### src/rtl/multicycle_controller_if.sv
// Control bundle between the multicycle controller and the datapath/memory:
// decode inputs and handshake in, every mux select and write strobe out.
interface multicycle_controller_if;
    logic [5:0]  op;
    logic [5:0]  funct;
    logic        zero;
    logic        memready;
    logic        memwrite;
    logic        irwrite;
    logic        regwrite;
    logic        pcen;
    logic        iord;
    logic        memtoreg;
    logic        regdst;
    logic        alusrca;
    logic [1:0]  alusrcb;
    logic [1:0]  pcsrc;
    logic [2:0]  alucontrol;
    logic [31:0] instret;

    modport master (
        input  op, funct, zero, memready,
        output memwrite, irwrite, regwrite, pcen, iord, memtoreg, regdst,
               alusrca, alusrcb, pcsrc, alucontrol, instret
    );

    modport slave (
        output op, funct, zero, memready,
        input  memwrite, irwrite, regwrite, pcen, iord, memtoreg, regdst,
               alusrca, alusrcb, pcsrc, alucontrol, instret
    );
endinterface

### src/rtl/multicycle_controller.sv
// Multicycle MIPS control FSM: one state per clock, Moore selects, with
// memready-gated fetch strobes and zero-gated branch PC enable.
module multicycle_controller (
    input  logic                          clk,
    input  logic                          reset,
    multicycle_controller_if.master       bus
);

    typedef enum logic [3:0] {
        FETCH, DECODE, MEMADR, MEMRD, MEMWB, MEMWR,
        RTYPEEX, RTYPEWB, BEQEX, ADDIEX, ADDIWB, JEX
    } state_t;

    localparam logic [5:0] OP_RTYPE = 6'b000000;
    localparam logic [5:0] OP_LW    = 6'b100011;
    localparam logic [5:0] OP_SW    = 6'b101011;
    localparam logic [5:0] OP_BEQ   = 6'b000100;
    localparam logic [5:0] OP_ADDI  = 6'b001000;
    localparam logic [5:0] OP_J     = 6'b000010;

    localparam logic [2:0] ALU_ADD = 3'b010;
    localparam logic [2:0] ALU_SUB = 3'b110;
    localparam logic [2:0] ALU_AND = 3'b000;
    localparam logic [2:0] ALU_OR  = 3'b001;
    localparam logic [2:0] ALU_SLT = 3'b111;

    state_t      state, next, cur;
    logic        is_sw;
    logic        funct_ok;
    logic        funct_legal;
    logic [2:0]  funct_alu;
    logic        retire;
    logic [31:0] instret;

    logic        pcwrite, branch;
    logic        memwrite, irwrite, regwrite;
    logic        iord, memtoreg, regdst, alusrca;
    logic [1:0]  alusrcb, pcsrc;
    logic [2:0]  alucontrol;

    // funct decode; unknown functs fall back to add and block the writeback
    always_comb begin
        funct_legal = 1'b1;
        funct_alu   = ALU_ADD;
        case (bus.funct)
            6'b100000: funct_alu = ALU_ADD;
            6'b100010: funct_alu = ALU_SUB;
            6'b100100: funct_alu = ALU_AND;
            6'b100101: funct_alu = ALU_OR;
            6'b101010: funct_alu = ALU_SLT;
            default:   funct_legal = 1'b0;
        endcase
    end

    always_ff @(posedge clk) begin
        if (reset) begin
            state    <= FETCH;
            is_sw    <= 1'b0;
            funct_ok <= 1'b0;
        end else begin
            state <= next;
            if (state == DECODE)  is_sw    <= (bus.op == OP_SW);
            if (state == RTYPEEX) funct_ok <= funct_legal;
        end
    end

    // During reset the selects decode as FETCH; strobes are squashed below
    assign cur = reset ? FETCH : state;

    always_comb begin
        next       = cur;
        pcwrite    = 1'b0;
        branch     = 1'b0;
        memwrite   = 1'b0;
        irwrite    = 1'b0;
        regwrite   = 1'b0;
        iord       = 1'b0;
        memtoreg   = 1'b0;
        regdst     = 1'b0;
        alusrca    = 1'b0;
        alusrcb    = 2'b00;
        pcsrc      = 2'b00;
        alucontrol = ALU_ADD;
        case (cur)
            FETCH: begin
                alusrcb = 2'b01;
                irwrite = bus.memready;
                pcwrite = bus.memready;
                if (bus.memready) next = DECODE;
            end
            DECODE: begin
                alusrcb = 2'b11;
                case (bus.op)
                    OP_LW, OP_SW: next = MEMADR;
                    OP_RTYPE:     next = RTYPEEX;
                    OP_BEQ:       next = BEQEX;
                    OP_ADDI:      next = ADDIEX;
                    OP_J:         next = JEX;
                    default:      next = FETCH;
                endcase
            end
            MEMADR: begin
                alusrca = 1'b1;
                alusrcb = 2'b10;
                next    = is_sw ? MEMWR : MEMRD;
            end
            MEMRD: begin
                iord = 1'b1;
                if (bus.memready) next = MEMWB;
            end
            MEMWB: begin
                memtoreg = 1'b1;
                regwrite = 1'b1;
                next     = FETCH;
            end
            MEMWR: begin
                iord     = 1'b1;
                memwrite = 1'b1;
                if (bus.memready) next = FETCH;
            end
            RTYPEEX: begin
                alusrca    = 1'b1;
                alucontrol = funct_alu;
                next       = RTYPEWB;
            end
            RTYPEWB: begin
                regdst   = 1'b1;
                regwrite = funct_ok;
                next     = FETCH;
            end
            BEQEX: begin
                alusrca    = 1'b1;
                alucontrol = ALU_SUB;
                pcsrc      = 2'b01;
                branch     = 1'b1;
                next       = FETCH;
            end
            ADDIEX: begin
                alusrca = 1'b1;
                alusrcb = 2'b10;
                next    = ADDIWB;
            end
            ADDIWB: begin
                regwrite = 1'b1;
                next     = FETCH;
            end
            JEX: begin
                pcsrc   = 2'b10;
                pcwrite = 1'b1;
                next    = FETCH;
            end
            default: next = FETCH;
        endcase
    end

    // Every exit back to FETCH ends an instruction, including illegal opcodes
    assign retire = (state != FETCH) && (next == FETCH);

    always_ff @(posedge clk) begin
        if (reset)       instret <= 32'd0;
        else if (retire) instret <= instret + 32'd1;
    end

    assign bus.memwrite   = memwrite & ~reset;
    assign bus.irwrite    = irwrite & ~reset;
    assign bus.regwrite   = regwrite & ~reset;
    assign bus.pcen       = (pcwrite | (branch & bus.zero)) & ~reset;
    assign bus.iord       = iord;
    assign bus.memtoreg   = memtoreg;
    assign bus.regdst     = regdst;
    assign bus.alusrca    = alusrca;
    assign bus.alusrcb    = alusrcb;
    assign bus.pcsrc      = pcsrc;
    assign bus.alucontrol = alucontrol;
    assign bus.instret    = instret;

endmodule

### src/flat_wrapper.sv
// flat-port wrapper written by rule: the top's interface ports become plain ports
module multicycle_controller_flat 
  (clk, reset, bus_op, bus_funct, bus_zero, bus_memready, bus_memwrite, bus_irwrite, bus_regwrite, bus_pcen, bus_iord, bus_memtoreg, bus_regdst, bus_alusrca, bus_alusrcb, bus_pcsrc, bus_alucontrol, bus_instret);
  multicycle_controller_if bus_i ();
  input  logic clk;
  input  logic reset;
  input wire logic [$bits(bus_i.op)-1:0] bus_op;
  input wire logic [$bits(bus_i.funct)-1:0] bus_funct;
  input wire logic [$bits(bus_i.zero)-1:0] bus_zero;
  input wire logic [$bits(bus_i.memready)-1:0] bus_memready;
  output wire logic [$bits(bus_i.memwrite)-1:0] bus_memwrite;
  output wire logic [$bits(bus_i.irwrite)-1:0] bus_irwrite;
  output wire logic [$bits(bus_i.regwrite)-1:0] bus_regwrite;
  output wire logic [$bits(bus_i.pcen)-1:0] bus_pcen;
  output wire logic [$bits(bus_i.iord)-1:0] bus_iord;
  output wire logic [$bits(bus_i.memtoreg)-1:0] bus_memtoreg;
  output wire logic [$bits(bus_i.regdst)-1:0] bus_regdst;
  output wire logic [$bits(bus_i.alusrca)-1:0] bus_alusrca;
  output wire logic [$bits(bus_i.alusrcb)-1:0] bus_alusrcb;
  output wire logic [$bits(bus_i.pcsrc)-1:0] bus_pcsrc;
  output wire logic [$bits(bus_i.alucontrol)-1:0] bus_alucontrol;
  output wire logic [$bits(bus_i.instret)-1:0] bus_instret;
  assign bus_i.op = bus_op;
  assign bus_i.funct = bus_funct;
  assign bus_i.zero = bus_zero;
  assign bus_i.memready = bus_memready;
  assign bus_memwrite = bus_i.memwrite;
  assign bus_irwrite = bus_i.irwrite;
  assign bus_regwrite = bus_i.regwrite;
  assign bus_pcen = bus_i.pcen;
  assign bus_iord = bus_i.iord;
  assign bus_memtoreg = bus_i.memtoreg;
  assign bus_regdst = bus_i.regdst;
  assign bus_alusrca = bus_i.alusrca;
  assign bus_alusrcb = bus_i.alusrcb;
  assign bus_pcsrc = bus_i.pcsrc;
  assign bus_alucontrol = bus_i.alucontrol;
  assign bus_instret = bus_i.instret;
  multicycle_controller u_core (.clk(clk), .reset(reset), .bus(bus_i));
endmodule
### config.mk
export PLATFORM = asap7
export DESIGN_NAME = multicycle_controller_flat
export DESIGN_NICKNAME = d
export VERILOG_FILES = /design/src/rtl/multicycle_controller_if.sv /design/src/rtl/multicycle_controller.sv /design/src/flat_wrapper.sv
export SDC_FILE = /design/constraint.sdc
export NUM_CORES = 1
export LEC_CHECK = 0
export BUFFER_PORTS_ARGS = -buffer_cell BUFx4_ASAP7_75t_R
export CAP_MARGIN = 20
export CORE_ASPECT_RATIO = 1.25
export CORE_UTILIZATION = 40
export CORNER = WC
export CTS_BUF_LIST = BUFx2_ASAP7_75t_R
export DETAILED_ROUTE_END_ITERATION = 12
export HOLD_SLACK_MARGIN = 8.0
export MAX_ROUTING_LAYER = M5
export PLACE_DENSITY_LB_ADDON = 0.15
export SYNTH_ARGS = -nofsm -noshare
export SYNTH_HDL_FRONTEND = slang
export SYNTH_SLANG_ARGS = --single-unit
export TNS_END_PERCENT = 10
### constraint.sdc
# times in ps, capacitances in fF
create_clock -name clk -period 800 [get_ports clk]
set_clock_uncertainty 10 [all_clocks]
set_input_delay 240 -clock clk [delete_from_list [all_inputs] [get_ports clk]]
set_output_delay 240 -clock clk [all_outputs]
set_load 1 [all_outputs]
==> out/qor.txt, run 1 <==
crit-path cells: BUFx4, OR2x2, OR3x1, OR3x1, NOR2x1, AO21x1, BUFx4
Main synth FF type: DFFHQNx1
Port Buffers: 62
Max Fclk: 1320 MHz
Syn Area/Cell: 0.112 um^2
largest net degree at the start of global routing: 34
Area Growth Syn to Fin: 21.2%
PnR worst setup slack: 39.9 ps
Worst R2R Path Depth: 8
setup bufs post-CTS: 0
routed vias: 2784
DRT iter0 DRCs: 103
fin crit period: 760 ps
Unique masters post-synth: 30
hold path cells: 1
R2R Path End: u_core.bus.instret[7]
core area: 88.7 um^2
WL per Instance: 1.56 um
warnings from Yosys: 1
Hold Crit Class: reg2reg
CTS tree: done
first-pass GRT wire length: 1190 um
ANT nets after route: 0
flop2flop setup slack: 193 ps
vias in the first global route: 2757
CP Launch Type: input pin
syn_nets: 337
num rows: 39
number of nets in the layout: 384
gr usage total: 8.77%
Hold Buf Count CTS: 0
maximum VDD drop: 0.650 mV
delay-heaviest family, CP: simple AND/OR/NAND/NOR gates
WP data required: 550 ps
Die Ht: 12.6 um
CTS root buf: BUFx2
Final Wtd Congestion: 0.564
sequential share of the synthesized area: 30.7%
Num CTS Buffers: 5
Pre-Repair DR Iteration Count: 6
number of synthesized register bits: 38
ANT cells: 0
leak pwr: 646 nW
Reg clk slew, reported paths: 60 ps
synthesized area: 36.1 um^2
Die Wd: 10.5 um
crit share post-route: 95.0%
final number of hold-violating endpoints: 0
share of cells above drive strength 1: 33.3%
hpwl dp: 541 um
Crit Path Class: in2out
fraction of registers with async set/reset: 0%
Max-slew headroom: 51.4%
post-route setup TNS: 0 ps
Routed WL: 699 um
worst slack, placed: 39.9 ps
worst-case clock buffer depth: 2
crit path max fanout: 5
H-tree levels: 2
Remaining Overflow, GRT: 0
most frequent cells in the layout: BUFx4, INVx1, DFFHQNx1
I/O pins: 63
PostCTS Resize Cnt: 0
clock sinks: 38
die area: 132 um^2
Finish-stage setup viols: 0
R2R Path Start: u_core.state[1]
Final Instance Area: 43.7 um^2
hold path start: u_core.bus.instret[27]
Arr. time, crit path: 510 ps
initial core utilization: 40.7%
Slew @ Worst Pin: 155 ps
# DRC: 0
pwr dens: 1840 nW/um^2
unrepaired setup endpoints after global routing: false
CP max stage cell: OR3x1
routed vias/inst: 6.23
Syn Inst Count: 321
WHS Endpoint: u_core.bus.instret[27]
Buf+Inv Stages, Crit Path: 2
Max-cap violations: 0
critical path endpoint category: output port
CP peak stage delay: 55 ps
fin. max-slew vios: 0
later-pin clock latency in the skew report: 83 ps
status: finished, final reports clean
commonest non-fill, non-tap cell in the layout: BUFx4
Post-DP Area: 43.2 um^2
flip-flops by register name (all words and copies together) (netlist names):
signal and count:
u_core.bus.instret 32, u_core.funct_ok 1, u_core.is_sw 1, u_core.state 4
metal layers:
layer | vias to the layer above | GRT usage, % | share of wire [%] | wire length [um]
M6 | 0 | - | 0 | 0
M7 | - | - | 0 | 0
M5 | 0 | 2.14 | 2.7 | 19
M4 | 30 | 2.32 | 6.4 | 45
M2 | 1462 | 14.5 | 41 | 286
M3 | 124 | 13.8 | 50 | 347
M1 | 1168 | - | - | -
power breakdown:
part | switching [mW] | internal [mW]
combinational | 0.00712 | 0.00641
sequential | 0.000648 | 0.0445
clock | 0.0150 | 0.00598
total | 0.0227 | 0.0569
synth_stat cells, types with 7 or more instances:
library cell | n | share of area, %
AND3x1 | 21 | 5.1
AO21x1 | 21 | 5.1
AOI21x1 | 8 | 2.6
BUFx2 | 26 | 5.3
DFFHQNx1 | 38 | 31
INVx1 | 54 | 6.5
NAND2x1 | 19 | 4.6
NOR2x1 | 17 | 4.1
OA211x2 | 15 | 4.8
OAI21x1 | 15 | 4.8
OR2x2 | 14 | 3.4
OR3x1 | 20 | 4.8
OR4x1 | 11 | 3.1
OR5x1 | 7 | 2.3
stage by stage:
step	std cells	util, %	hold slack (ps)	power (mW)
after floorplan	321	-	73.0	0.0570
after global placement	439	48.7	78.1	0.0614
after detailed placement	439	48.7	80.7	0.0614
after CTS	447	49.3	79.9	0.0811
after global routing	447	49.3	82.4	0.0833
final	447	49.3	80.1	0.0803
worst max path at each step:
stage	start	endpoint	slack (ps)	cells past startpoint
floorplan	reset	bus_alucontrol[0]	54	7
global placement	reset	bus_alucontrol[0]	41	7
detailed placement	reset	bus_alucontrol[0]	40	7
CTS	reset	bus_alucontrol[0]	39	7
global route	u_core.state[2]	bus_pcen	28	5
finish	reset	bus_alucontrol[0]	40	7
cell families after synthesis:
| group | after synthesis | share of synthesized area, % |
|---|---|---|
| flops | 38 | 30.7 |
| compound gates | 70 | 22.0 |
| simple gates | 126 | 33.4 |
| xor+xnor | 2 | 0.889 |
| buf+inv | 85 | 13.0 |
final cells by class:
| cell class | instances | area, um^2 |
|---|---|---|
| fill | 511 | 45.0 |
| multi-input combinational | 198 | 20.3 |
| sequential | 38 | 11.1 |
| timing repair buffer | 71 | 7.14 |
| inverter | 54 | 2.36 |
| tap | 78 | 2.27 |
| clock buffer | 5 | 0.365 |
| clock inverter | 3 | 0.190 |
(Power assumes the default switching activity.)
==> run 2, diff against run 1 <==
--- a/constraint.sdc
+++ b/constraint.sdc
@@ -5,2 +5,2 @@
 set_output_delay 240 -clock clk [all_outputs]
-set_load 1 [all_outputs]
+set_load 0.5 [all_outputs]
==> run 2 against run 1 <==
Compared with the run above: cell count unchanged; global-route usage barely moved; design area unchanged; highest routed layer unchanged.
==> out/qor.txt, run 2 (same netlist as run 1, synthesis figures left out) <==
Max-slew headroom: 52.7%
grt M3 use: 13.8%
pwr dens: 1830 nW/um^2
clock sinks: 38
Hold Crit Class: reg2reg
Routed WL: 700 um
leak pwr: 646 nW
busiest grt layer: M2
Max-cap violations: 0
worst-case clock buffer depth: 2
Port Buffers: 62
Max Fclk: 1320 MHz
post-route setup TNS: 0 ps
crit path max fanout: 5
WL per Instance: 1.57 um
Remaining Overflow, GRT: 0
routed vias: 2793
Largest register FFs: 32
CTS root buf: BUFx2
num rows: 39
M2 Usage GRT: 14.4%
most frequent cells in the layout: BUFx4, INVx1, DFFHQNx1
Crit Path Class: in2out
fin crit period: 759 ps
commonest non-fill, non-tap cell in the layout: BUFx4
largest registers: u_core.bus.instret x32, u_core.state x4
I/O pins: 63
Num CTS Buffers: 5
Largest Register: u_core.bus.instret
later-pin clock latency in the skew report: 81 ps
crit share post-route: 94.9%
share of cells above drive strength 1: 33.3%
hpwl dp: 540 um
gr usage total: 8.76%
Finish-stage setup viols: 0
Final Wtd Congestion: 0.563
ANT cells: 0
Area Growth Syn to Fin: 21.2%
Pre-Repair DR Iteration Count: 3
PostCTS Resize Cnt: 0
maximum VDD drop: 0.646 mV
H-tree levels: 2
Die Ht: 12.6 um
vias in the first global route: 2793
WP data required: 550 ps
DRT iter0 DRCs: 63
# DRC: 0
Reg clk slew, reported paths: 58 ps
Arr. time, crit path: 509 ps
largest net degree at the start of global routing: 34
grt M4 use: 2.23%
first-pass GRT wire length: 1190 um
Hold Buf Count CTS: 0
setup bufs post-CTS: 0
CTS tree: done
status: finished, final reports clean
routed vias/inst: 6.25
critical path endpoint category: output port
die area: 132 um^2
number of nets in the layout: 384
final number of hold-violating endpoints: 0
CP Launch Type: input pin
Slew @ Worst Pin: 151 ps
core area: 88.7 um^2
Die Wd: 10.5 um
initial core utilization: 40.7%
unrepaired setup endpoints after global routing: false
ANT nets after route: 0
fin. max-slew vios: 0
Power Total: 80.1 uW
[run 2: cell counts in the layout (fill, tap and decap cells not counted)]
No cell type changed its count.
[run 2: area by class of cell]
cell class,instances,area [um^2]
Inverter,54,2.36
Timing Repair Buffer,71,7.14
Multi-Input combinational cell,198,20.3
Clock buffer,5,0.365
Fill cell,528,45.0
Clock inverter,3,0.190
Tap cell,78,2.27
Sequential cell,38,11.1
[run 2: power breakdown]
group	switching [mW]	total [mW]	leakage, nW	internal (mW)
sequential	0.000650	0.0453	95.8	0.0445
combinational	0.00701	0.0140	543	0.00641
clock	0.0149	0.0209	7.19	0.00598
total	0.0226	0.0801	646	0.0569
[run 2: worst paths after layout]
path | from | end | slack, ps | cells after the start
setup / recovery | reset | bus_alucontrol[0] | 41 | 7
hold / removal | u_core.bus.instret[27] | u_core.bus.instret[27] | 78 | 1
setup reg to reg | u_core.state[1] | u_core.bus.instret[7] | 196 | 8
hold reg to reg | u_core.bus.instret[27] | u_core.bus.instret[27] | 78 | 1
[run 2: critical path, cell delays in order]
cell    delay, ps
BUFx4          38
OR2x2          47
OR3x1          55
OR3x1          55
NOR2x1         17
AO21x1         24
BUFx4          33
[run 2: per-stage QoR]
stage | worst slack, ps | hold slack [ps] | cell area [um^2] | util (%) | cells
finish | 40.5 | 77.9 | 43.7 | 49.3 | 447
global route | 29.1 | 82.0 | 43.7 | 49.3 | 447
CTS | 38.5 | 78.6 | 43.7 | 49.3 | 447
detailed placement | 39.4 | 79.4 | 43.2 | 48.7 | 439
global placement | 42.0 | 78.1 | 43.2 | 48.7 | 439
floorplan | 59.7 | 73.0 | 36.1 | - | 321
[run 2: per-layer routing]
layer,wire (um),up-vias
M2,286,1488
M7,0,-
M1,-,1168
M4,42,29
M6,0,0
M5,21,0
M3,349,108
